===== config.mk =====
export PLATFORM = ihp-sg13g2
export DESIGN_NAME = par2ser_en
export DESIGN_NICKNAME = d
export VERILOG_FILES = /design/src/rtl/par2ser_en.sv
export SDC_FILE = /design/constraint.sdc
export NUM_CORES = 1
export LEC_CHECK = 0
export BUFFER_PORTS_ARGS = -buffer_cell sg13g2_buf_2
export CELL_PAD_IN_SITES_DETAIL_PLACEMENT = 0
export CELL_PAD_IN_SITES_GLOBAL_PLACEMENT = 1
export CORE_ASPECT_RATIO = 0.9
export CORE_UTILIZATION = 45
export CTS_CLUSTER_DIAMETER = 150
export DETAILED_ROUTE_END_ITERATION = 6
export GPL_TIMING_DRIVEN = 1
export PLACE_DENSITY_LB_ADDON = 0.08
export SLEW_MARGIN = 10
export SYNTH_ARGS = -nofsm -noshare
export SYNTH_HDL_FRONTEND = slang
export SYNTH_SLANG_ARGS = --single-unit

===== constraint.sdc =====
create_clock -name clk -period 1.5 [get_ports clk]
set_input_delay 0.3 -clock clk [delete_from_list [all_inputs] [get_ports clk]]
set_output_delay 0.3 -clock clk [all_outputs]
set_load 0.02 [all_outputs]

===== src/rtl/par2ser_en.sv =====
`default_nettype none
// ============================================================================
//  Module   : par2ser_en
//  Brief    : Parallel-to-serial feeder for an enable-gated D flip-flop.
//             Takes a DATA_W-bit word on a valid/ready handshake and emits it
//             LSB-first, one bit per enabled cycle, with downstream stall and
//             an optional idle gap after each word.
//  Revision : 1.0  initial release
// ============================================================================
module par2ser_en #(
  parameter int DATA_W     = 20,
  parameter int GAP_CYCLES = 0
) (
  input  logic              clk,
  input  logic              reset,
  input  logic [DATA_W-1:0] data_i,
  input  logic              valid_i,
  output logic              ready_o,
  input  logic              stall_i,
  output logic              d_o,
  output logic              en_o,
  output logic              last_o,
  output logic              busy_o
);

  // Bit counter spans 0..DATA_W-1.
  localparam int                CNT_W    = $clog2(DATA_W);
  localparam logic [CNT_W-1:0]  CNT_LAST = CNT_W'(DATA_W - 1);

  // Gap counter spans 0..GAP_CYCLES-1; kept one bit wide when unused.
  localparam int                GAP_W    = (GAP_CYCLES > 1) ? $clog2(GAP_CYCLES) : 1;
  localparam logic [GAP_W-1:0]  GAP_LAST = GAP_W'((GAP_CYCLES > 0) ? GAP_CYCLES - 1 : 0);
  localparam logic              GAP_EN   = (GAP_CYCLES > 0) ? 1'b1 : 1'b0;

  typedef enum logic [1:0] {
    ST_IDLE  = 2'd0,
    ST_SHIFT = 2'd1,
    ST_GAP   = 2'd2
  } state_t;

  state_t             state;
  state_t             state_nxt;
  logic [DATA_W-1:0]  sreg;
  logic [CNT_W-1:0]   cnt;
  logic [GAP_W-1:0]   gap_cnt;

  logic               shifting;
  logic               at_last;
  logic               en;
  logic               last;
  logic               ready;
  logic               accept;
  logic               gap_done;

  // Handshake and strobe decode; ready stays low while reset is asserted.
  always_comb begin
    shifting = (state == ST_SHIFT);
    at_last  = (cnt == CNT_LAST);
    en       = shifting & ~stall_i;
    last     = en & at_last;
    ready    = reset & ((state == ST_IDLE) | (last & ~GAP_EN));
    accept   = valid_i & ready;
    gap_done = (state == ST_GAP) & (gap_cnt == GAP_LAST);
  end

  // Next-state logic: a word's last bit either opens the gap, chains the
  // next word with no bubble, or returns to idle.
  always_comb begin
    state_nxt = state;
    case (state)
      ST_IDLE: begin
        if (accept) begin
          state_nxt = ST_SHIFT;
        end
      end
      ST_SHIFT: begin
        if (last) begin
          if (GAP_EN) begin
            state_nxt = ST_GAP;
          end else if (accept) begin
            state_nxt = ST_SHIFT;
          end else begin
            state_nxt = ST_IDLE;
          end
        end
      end
      ST_GAP: begin
        if (gap_done) begin
          state_nxt = ST_IDLE;
        end
      end
      default: begin
        state_nxt = ST_IDLE;
      end
    endcase
  end

  // State register.
  always_ff @(posedge clk or negedge reset) begin
    if (!reset) begin
      state <= ST_IDLE;
    end else begin
      state <= state_nxt;
    end
  end

  // Shift register and bit counter: load on accept, advance on each enabled
  // bit, hold through a stall. Counter wraps to zero after the last bit so it
  // never exceeds DATA_W-1.
  always_ff @(posedge clk or negedge reset) begin
    if (!reset) begin
      sreg <= '0;
      cnt  <= '0;
    end else if (accept) begin
      sreg <= data_i;
      cnt  <= '0;
    end else if (en) begin
      sreg <= {1'b0, sreg[DATA_W-1:1]};
      cnt  <= at_last ? '0 : cnt + CNT_W'(1);
    end
  end

  // Gap counter: cleared on entry to the gap, counts while in it.
  always_ff @(posedge clk or negedge reset) begin
    if (!reset) begin
      gap_cnt <= '0;
    end else if (shifting & last & GAP_EN) begin
      gap_cnt <= '0;
    end else if (gap_done) begin
      gap_cnt <= '0;
    end else if (state == ST_GAP) begin
      gap_cnt <= gap_cnt + GAP_W'(1);
    end
  end

  // Serial outputs; data is forced low outside SHIFT.
  always_comb begin
    ready_o = ready;
    en_o    = en;
    last_o  = last;
    d_o     = shifting ? sreg[0] : 1'b0;
    busy_o  = (state != ST_IDLE);
  end

endmodule
`default_nettype wire


==> flow_metrics.py, run 1 <==
metrics = {
    "drt": {
        "num_vias": 848,
        "dr.pass1.iters": 4,
        "drcViolationCount": 0,
        "wl_per_cell_um": 25.2,
        "vias_per_cell": 5.69,
        "ant_nets": 0,
        "drt_iter0_markers": 27,
        "routed_wl_mm": 3.75,
    },
    "power_and_ir_drop": {
        "ir_drop_mv": 4.69,
        "power_mw": 2.40,
        "powerDensity_nw_per_um2": 879,
        "p_leak_nw": 151,
    },
    "synthesis": {
        "ys_seq_area_frac": 0.534,
        "syn_avg_cell_area_um2": 22.1,
        "synthTopCellsByArea": "dfrbpq_1 53%, mux2_1 28%, buf_8 2.0%",
        "synth_top_cell_by_area": "dfrbpq_1",
        "synth_top_area_share": 0.534,
        "synth_warnings": 1,
        "netlist_area_um2": 2390,
        "synth_fp_nets": 132,
        "synth_seq_cells": 26,
        "syn_inst": 108,
        "synth_cell_types": 22,
    },
    "sta": {
        "maxSlewViolCount": 0,
        "worst_slew_pin_slew_ns": 0.219,
        "final.min_clock_period_ns": 1.31,
        "min_period_over_period": 0.874,
        "worst_hold_slack_ns": 0.284,
        "drv_fanout": 0,
        "setup_viol": 0,
        "fmax_mhz": 763,
        "setup-tns-final_ns": 0,
        "rsz0062_at_grt": "false",
        "hold_violations": 0,
        "slew-limit-headroom": 0.913,
        "finalWorstSetupSlack_ns": 0.189,
        "skew_ns": 0.00586,
    },
    "layout": {
        "fin_nets": 173,
        "n_antenna_cell": 0,
        "drive_gt1_frac": 0.248,
        "regArea_um2": 1270,
        "multi_input_area_um2": 1020,
        "fin_cells": 149,
        "fillerInstances": 270,
        "area_growth_pct": 14.5,
        "finalInstanceArea_um2": 2730,
        "fin_util": 0.557,
    },
    "clock_tree": {
        "clock-sinks": 26,
        "cts-htree-levels": 2,
        "root_buffer": "buf_4",
        "cts_tree": "done",
        "worstSkewPairLatency_ns": 0.20,
        "cts_resized": 0,
        "clk_path_buf_depth": 2,
        "cts.clk_slew.worst_paths_ns": 0.05,
        "ctsHoldBuffers": 0,
        "cts_setup_buffers": 0,
        "cts_buffers": 5,
    },
    "global_route": {
        "grt_pass1_wl_mm": 6.10,
        "grt_pass1_vias": 992,
        "track_usage": 0.0487,
        "gr-total-overflow": 0,
        "grt_max_degree": 9,
        "antenna_found_initial": 0,
    },
    "die": {
        "coreArea_um2": 4900,
        "initial_core_util": 0.486,
        "nWellTaps": 0,
        "top_level_ports": 29,
        "die_w_um": 112,
        "chipHeight_um": 104,
        "dieArea_um2": 11600,
        "row_count": 17,
    },
    "placement": {
        "place_ws_ns": 0.213,
        "post-dp-hpwl_mm": 2.99,
        "place_area_um2": 2650,
        "place_congestion": 0.507,
        "dpl.cell_count": 142,
        "numPortBuffers": 28,
    },
    "setup_path": {
        "max_stage_delay_ns": 0.21,
        "setup.worst_path.class": "flip-flop to primary output",
        "ff2ff_setup_slack_ns": 0.29,
        "cp_top_family": "simple AND/OR/NAND/NOR gates",
        "cp.required_ns": 1.20,
        "r2r-start": "cnt[4]",
        "crit_chain": "nor2b_2, nand4_1, nand2_1, and2_1, buf_2",
        "cp-end-kind": "primary output",
        "crit_fanout": 4,
        "timing.rr.end": "sreg[15]",
        "cp_slowest_cell": "dfrbpq_1",
        "cp.arrival_ns": 1.01,
        "rr_worst_depth": 5,
        "path_buf_inv": 1,
        "startpoint_type": "flip-flop",
    },
    "min_path": {
        "hold_path.class": "input pin to flip-flop",
        "holdPathEnd": "sreg[19]",
        "min_path_cells": 3,
        "hold_start": "data_i[19]",
    },
    "job": {
        "cap_violations": 0,
    },
    "run_status": {
        "run_status": "completed",
    },
}
==> registers in the layout, summed over array words and instances (netlist names) <==
register / cells
cnt: 5
sreg: 20
state: 1
==> cells in the mapped netlist <==
master and number:
nor2b_2 1, a21o_2 1, nor4_1 1, buf_1 1, nand4_1 1, nand2_1 5
mux2_2 1, nand2b_1 2, and2_1 3, mux2_1 37, inv_1 4, nor3_1 2
dfrbpq_1 26, o21ai_1 5, or2_1 2, nand3_1 1, nor2_1 6, buf_8 2
xor2_1 1, buf_2 2, xnor2_1 2, a21oi_1 2
==> layout by cell type (no fill, tap or decap) <==
master    count
a21o_2        1
a21oi_1       2
and2_1        3
buf_1        10
buf_2        29
buf_4         5
dfrbpq_1     26
inv_1         6
mux2_1       37
mux2_2        1
nand2_1       5
nand2b_1      2
nand3_1       1
nand4_1       1
nor2_1        6
nor2b_2       1
nor3_1        2
nor4_1        1
o21ai_1       5
or2_1         2
xnor2_1       2
xor2_1        1
==> cells by family (layout without fill, tap and decap cells) <==
group | Yosys count | after routing | share of synthesized area
buffers and inverters | 9 | 50 | 0.0395
xor gates and xnor gates | 3 | 3 | 0.0183
AOI/OAI and AO/OA | 8 | 8 | 0.0327
and+or+nand+nor | 24 | 24 | 0.0859
DFF | 26 | 26 | 0.534
muxes | 38 | 38 | 0.290
==> how the worst max path moves through the flow <==
stage               startpoint        to  cells after the start
floorplan              stall_i    last_o                      5
global placement       stall_i  sreg[11]                      6
detailed placement     stall_i  sreg[15]                      6
CTS                     cnt[4]   ready_o                      5
global route            cnt[4]   ready_o                      5
finish                  cnt[4]   ready_o                      5
==> where the power goes <==
group	switching (mW)	total, mW	internal (mW)
logic	0.237	0.647	0.410
registers	0.119	1.47	1.35
clock network	0.154	0.282	0.128
total	0.511	2.40	1.89
==> worst register-to-register path: stages (launching register included) <==
cell and delay [ns]:
dfrbpq_1 0.21, nor2b_2 0.13, nand4_1 0.18, a21o_2 0.20
buf_1 0.18, mux2_1 0.18
==> cell type report <==
cell class / count / share of cell area
Sequential cell: 26 / 0.466
Clock inverter: 2 / 0.00398
Clock buffer: 5 / 0.0266
Multi-Input combinational cell: 73 / 0.373
Timing Repair Buffer: 39 / 0.123
Inverter: 4 / 0.00797
==> metal layers <==
layer   track usage  vias to the layer above  wire length, um
Metal3       0.0862                        4             1740
Metal2        0.111                      364             1990
Metal4            0                        0               20
Metal5            0                        -                0
Metal1            -                      480                -
No activity file was read; power rests on OpenSTA's default activity.
==> run 2, diff against run 1 <==
--- a/config.mk
+++ b/config.mk
@@ -13,7 +13,7 @@
 export CTS_CLUSTER_DIAMETER = 150
 export DETAILED_ROUTE_END_ITERATION = 6
 export GPL_TIMING_DRIVEN = 1
-export PLACE_DENSITY_LB_ADDON = 0.08
+export PLACE_DENSITY_LB_ADDON = 0.1
 export SLEW_MARGIN = 10
 export SYNTH_ARGS = -nofsm -noshare
 export SYNTH_HDL_FRONTEND = slang
==> flow_metrics.py, run 2 (synthesized netlist as in run 1, its figures left out) <==
metrics = {
    "run_status": {
        "run_status": "completed",
    },
    "sta": {
        "setup_viol": 0,
        "final.min_clock_period_ns": 1.34,
        "slew-limit-headroom": 0.911,
        "min_period_over_period": 0.893,
        "rsz0062_at_grt": "false",
        "drv_fanout": 0,
        "skew_ns": 0.00767,
        "fmax_mhz": 747,
        "worst_slew_pin_slew_ns": 0.222,
        "worst_hold_slack_ns": 0.293,
        "maxSlewViolCount": 0,
        "setup-tns-final_ns": 0,
        "finalWorstSetupSlack_ns": 0.161,
        "hold_violations": 0,
    },
    "die": {
        "initial_core_util": 0.486,
        "coreArea_um2": 4900,
        "dieArea_um2": 11600,
        "top_level_ports": 29,
        "nWellTaps": 0,
        "die_w_um": 112,
        "chipHeight_um": 104,
        "row_count": 17,
    },
    "drt": {
        "routed_wl_mm": 3.72,
        "dr_wl_metal3_mm": 1.72,
        "wl_metal2_mm": 1.97,
        "num_vias": 848,
        "wl_per_cell_um": 25.3,
        "metal4_length_um": 30,
        "ant_nets": 0,
        "vias_per_cell": 5.77,
        "drcViolationCount": 0,
        "drt_iter0_markers": 37,
        "dr.pass1.iters": 4,
    },
    "setup_path": {
        "startpoint_type": "flip-flop",
        "rr_worst_depth": 5,
        "ff2ff_setup_slack_ns": 0.25,
        "timing.rr.end": "sreg[4]",
        "cp.arrival_ns": 1.04,
        "cp.required_ns": 1.20,
        "crit_fanout": 4,
        "r2r-start": "cnt[4]",
        "setup.worst_path.class": "flip-flop to primary output",
        "cp-end-kind": "primary output",
    },
    "power_and_ir_drop": {
        "seq_power_share": 0.611,
        "swShare": 0.214,
        "powerDensity_nw_per_um2": 882,
        "clkPwrFrac": 0.116,
        "p_leak_nw": 150,
        "power_mw": 2.41,
        "ir_drop_mv": 9.06,
        "p_comb_frac": 0.273,
        "p_int_mw": 1.89,
        "power_switching_uw": 515,
    },
    "min_path": {
        "min_path_cells": 2,
        "hold_path.class": "input pin to flip-flop",
        "holdPathEnd": "sreg[15]",
        "hold_start": "data_i[15]",
    },
    "layout": {
        "multi_input_area_um2": 1020,
        "finalInstanceArea_um2": 2730,
        "final_cell_mix": "37 x mux2_1, 32 x buf_2, 26 x dfrbpq_1",
        "fin_cells": 147,
        "fillerInstances": 276,
        "reg.largest.list": "sreg x20, cnt x5, state x1",
        "regArea_um2": 1270,
        "area_growth_pct": 14.4,
        "n_antenna_cell": 0,
        "final_common_cell": "mux2_1",
        "fin_util": 0.557,
        "drive_gt1_frac": 0.279,
        "fin_nets": 171,
        "largest_reg_flops": 20,
        "largest_register": "sreg",
    },
    "global_route": {
        "grt_pass1_wl_mm": 6.19,
        "antenna_found_initial": 0,
        "grt_pass1_vias": 972,
        "track_usage": 0.0488,
        "busiest_layer": "Metal2",
        "gr-total-overflow": 0,
        "grt_max_degree": 9,
        "use_metal3": 0.0790,
        "grt_util_metal2": 0.121,
        "use_metal4": 0,
    },
    "clock_tree": {
        "clk_path_buf_depth": 2,
        "ctsHoldBuffers": 0,
        "cts_resized": 0,
        "cts_buffers": 5,
        "cts_setup_buffers": 0,
        "worstSkewPairLatency_ns": 0.20,
        "cts.clk_slew.worst_paths_ns": 0.05,
        "cts-htree-levels": 2,
        "clock-sinks": 26,
        "root_buffer": "buf_4",
        "cts_tree": "done",
    },
    "placement": {
        "post-dp-hpwl_mm": 2.87,
        "place_area_um2": 2650,
        "numPortBuffers": 28,
        "place_ws_ns": 0.207,
        "place_congestion": 0.491,
        "dpl.cell_count": 140,
    },
    "job": {
        "cap_violations": 0,
    },
}
[run 2: power groups by stage]
stage	sequential (mW)	combinational (mW)	clock, mW
after floorplan	1.46	0.532	0
after global placement	1.49	0.642	0
after detailed placement	1.49	0.656	0
after CTS	1.48	0.666	0.291
after global routing	1.50	0.728	0.320
final	1.47	0.657	0.280
[run 2: cell type report]
| type | count | share of cell area |
|---|---|---|
| clock inverters | 2 | 0.00399 |
| repair buffers | 37 | 0.122 |
| multi-input cells | 73 | 0.373 |
| inverters | 4 | 0.00797 |
| flip-flops and latches | 26 | 0.466 |
| clock buffers | 5 | 0.0266 |
[run 2: worst max path at each step]
| stage | start | end | slack, ns |
|---|---|---|---|
| floorplan | stall_i | last_o | 0.26 |
| CTS | state[0] | last_o | 0.15 |
| finish | cnt[4] | ready_o | 0.16 |
| global placement | stall_i | sreg[7] | 0.24 |
| detailed placement | stall_i | sreg[5] | 0.21 |
| global route | state[0] | last_o | 0.04 |
[run 2: worst max-delay path, cell delays in order, from the launching register on]
cell	delay, ns
dfrbpq_1	0.22
nor2b_2	0.14
nand4_1	0.19
nand2_1	0.10
and2_1	0.10
buf_2	0.10
[run 2: per-layer routing]
layer,vias up,share of wire
Metal5,-,0
Metal4,0,0.0081
Metal3,4,0.46
Metal2,371,0.53
Metal1,473,-
==> run 3, diff against run 2 <==
--- a/config.mk
+++ b/config.mk
@@ -14,6 +14,7 @@
 export DETAILED_ROUTE_END_ITERATION = 6
 export GPL_TIMING_DRIVEN = 1
 export PLACE_DENSITY_LB_ADDON = 0.1
+export RECOVER_POWER = 50
 export SLEW_MARGIN = 10
 export SYNTH_ARGS = -nofsm -noshare
 export SYNTH_HDL_FRONTEND = slang
==> flow_metrics.py, run 3 (synthesized netlist as in run 1, its figures left out) <==
metrics = {
    "drt": {
        "drt_iter0_markers": 41,
        "metal4_length_um": 13,
        "dr.pass1.iters": 4,
        "ant_nets": 0,
        "num_vias": 847,
        "routed_wl_mm": 3.72,
        "dr_wl_metal3_mm": 1.72,
        "wl_metal2_mm": 1.99,
        "vias_per_cell": 5.76,
        "drcViolationCount": 0,
        "wl_per_cell_um": 25.3,
    },
    "layout": {
        "final_common_cell": "mux2_1",
        "largest_reg_flops": 20,
        "fin_util": 0.556,
        "n_antenna_cell": 0,
        "final_cell_mix": "37 x mux2_1, 30 x buf_2, 26 x dfrbpq_1",
        "drive_gt1_frac": 0.265,
        "reg.largest.list": "sreg x20, cnt x5, state x1",
        "area_growth_pct": 14.3,
        "fin_nets": 171,
        "largest_register": "sreg",
    },
    "clock_tree": {
        "clock-sinks": 26,
        "cts_buffers": 5,
        "cts-htree-levels": 2,
        "cts_setup_buffers": 0,
        "cts_resized": 0,
        "root_buffer": "buf_4",
        "cts_tree": "done",
        "ctsHoldBuffers": 0,
        "cts.clk_slew.worst_paths_ns": 0.05,
        "clk_path_buf_depth": 2,
        "worstSkewPairLatency_ns": 0.20,
    },
    "placement": {
        "place_congestion": 0.491,
        "numPortBuffers": 28,
        "post-dp-hpwl_mm": 2.87,
    },
    "setup_path": {
        "cp_top_family": "simple AND/OR/NAND/NOR gates",
        "cp-end-kind": "primary output",
        "crit_chain": "nor2b_2, nand4_1, nand2_1, and2_1, buf_2",
        "cp_slowest_cell": "dfrbpq_1",
        "path_buf_inv": 1,
        "startpoint_type": "flip-flop",
        "setup.worst_path.class": "flip-flop to primary output",
        "cp.required_ns": 1.20,
        "max_stage_delay_ns": 0.22,
        "crit_fanout": 4,
        "cp.arrival_ns": 1.05,
    },
    "sta": {
        "fmax_mhz": 743,
        "setup_viol": 0,
        "hold_violations": 0,
        "setup-tns-final_ns": 0,
        "min_period_over_period": 0.897,
        "drv_fanout": 0,
        "skew_ns": 0.00768,
        "slew-limit-headroom": 0.911,
        "maxSlewViolCount": 0,
        "final.min_clock_period_ns": 1.35,
        "rsz0062_at_grt": "false",
        "worst_slew_pin_slew_ns": 0.222,
    },
    "min_path": {
        "hold_path.class": "input pin to flip-flop",
    },
    "die": {
        "dieArea_um2": 11600,
        "initial_core_util": 0.486,
        "nWellTaps": 0,
        "top_level_ports": 29,
        "chipHeight_um": 104,
        "coreArea_um2": 4900,
        "row_count": 17,
        "die_w_um": 112,
    },
    "global_route": {
        "grt_pass1_vias": 972,
        "track_usage": 0.0488,
        "grt_max_degree": 9,
        "gr-total-overflow": 0,
        "grt_pass1_wl_mm": 6.19,
        "antenna_found_initial": 0,
    },
    "power_and_ir_drop": {
        "powerDensity_nw_per_um2": 883,
        "p_int_mw": 1.89,
        "power_switching_uw": 515,
        "swShare": 0.214,
        "seq_power_share": 0.612,
        "ir_drop_mv": 8.97,
        "p_leak_nw": 150,
        "clkPwrFrac": 0.116,
        "p_comb_frac": 0.272,
    },
    "run_status": {
        "run_status": "completed",
    },
    "job": {
        "cap_violations": 0,
    },
}
## run 3: cell types whose count changed in the layout (fill, tap and decap cells not counted)
cell / before / now
buf_2: 32 / 30
buf_1: 4 / 6
## run 3: worst paths after layout
check,start,endpoint,slack [ns],cells past startpoint
max in group asynchronous,reset,sreg[15],0.55,3
worst max-delay path,cnt[4],ready_o,0.15,5
worst min-delay path,data_i[15],sreg[15],0.29,2
worst max register to register,cnt[4],sreg[4],0.25,5
min in group asynchronous,reset,sreg[2],0.43,1
worst min register to register,cnt[2],cnt[2],0.33,2
## run 3: layout make-up
type / count / area, um^2
multi-input combinational: 73 / 1020
clock inverter: 2 / 10.9
inverter: 4 / 21.8
clock buffer: 5 / 72.6
fill: 277 / 2180
timing repair buffer: 37 / 330
sequential: 26 / 1270
## run 3: stage by stage
stage	hold WS, ns	setup slack, ns	area [um^2]	std cells	total power [mW]
after floorplan	0.288	0.261	2390	108	1.99
after global placement	0.323	0.244	2650	140	2.13
after detailed placement	0.321	0.207	2650	140	2.15
after CTS	0.286	0.147	2730	147	2.44
after global routing	0.274	0.0438	2730	147	2.55
final	0.293	0.154	2730	147	2.41
## run 3: routing by layer
layer | track usage | up-vias | part of all wire
Metal1 | - | 474 | -
Metal2 | 0.121 | 371 | 0.53
Metal3 | 0.0790 | 2 | 0.46
Metal4 | 0 | 0 | 0.0035
Metal5 | 0 | - | 0
## run 3: power groups by stage
stage          clock network, mW  logic, mW  registers (mW)
3_5_place_dp                   0      0.656            1.49
2_1_floorplan                  0      0.532            1.46
3_3_place_gp                   0      0.642            1.49
5_1_grt                    0.320      0.726            1.50
6_report                   0.280      0.655            1.47
4_1_cts                    0.291      0.666            1.48
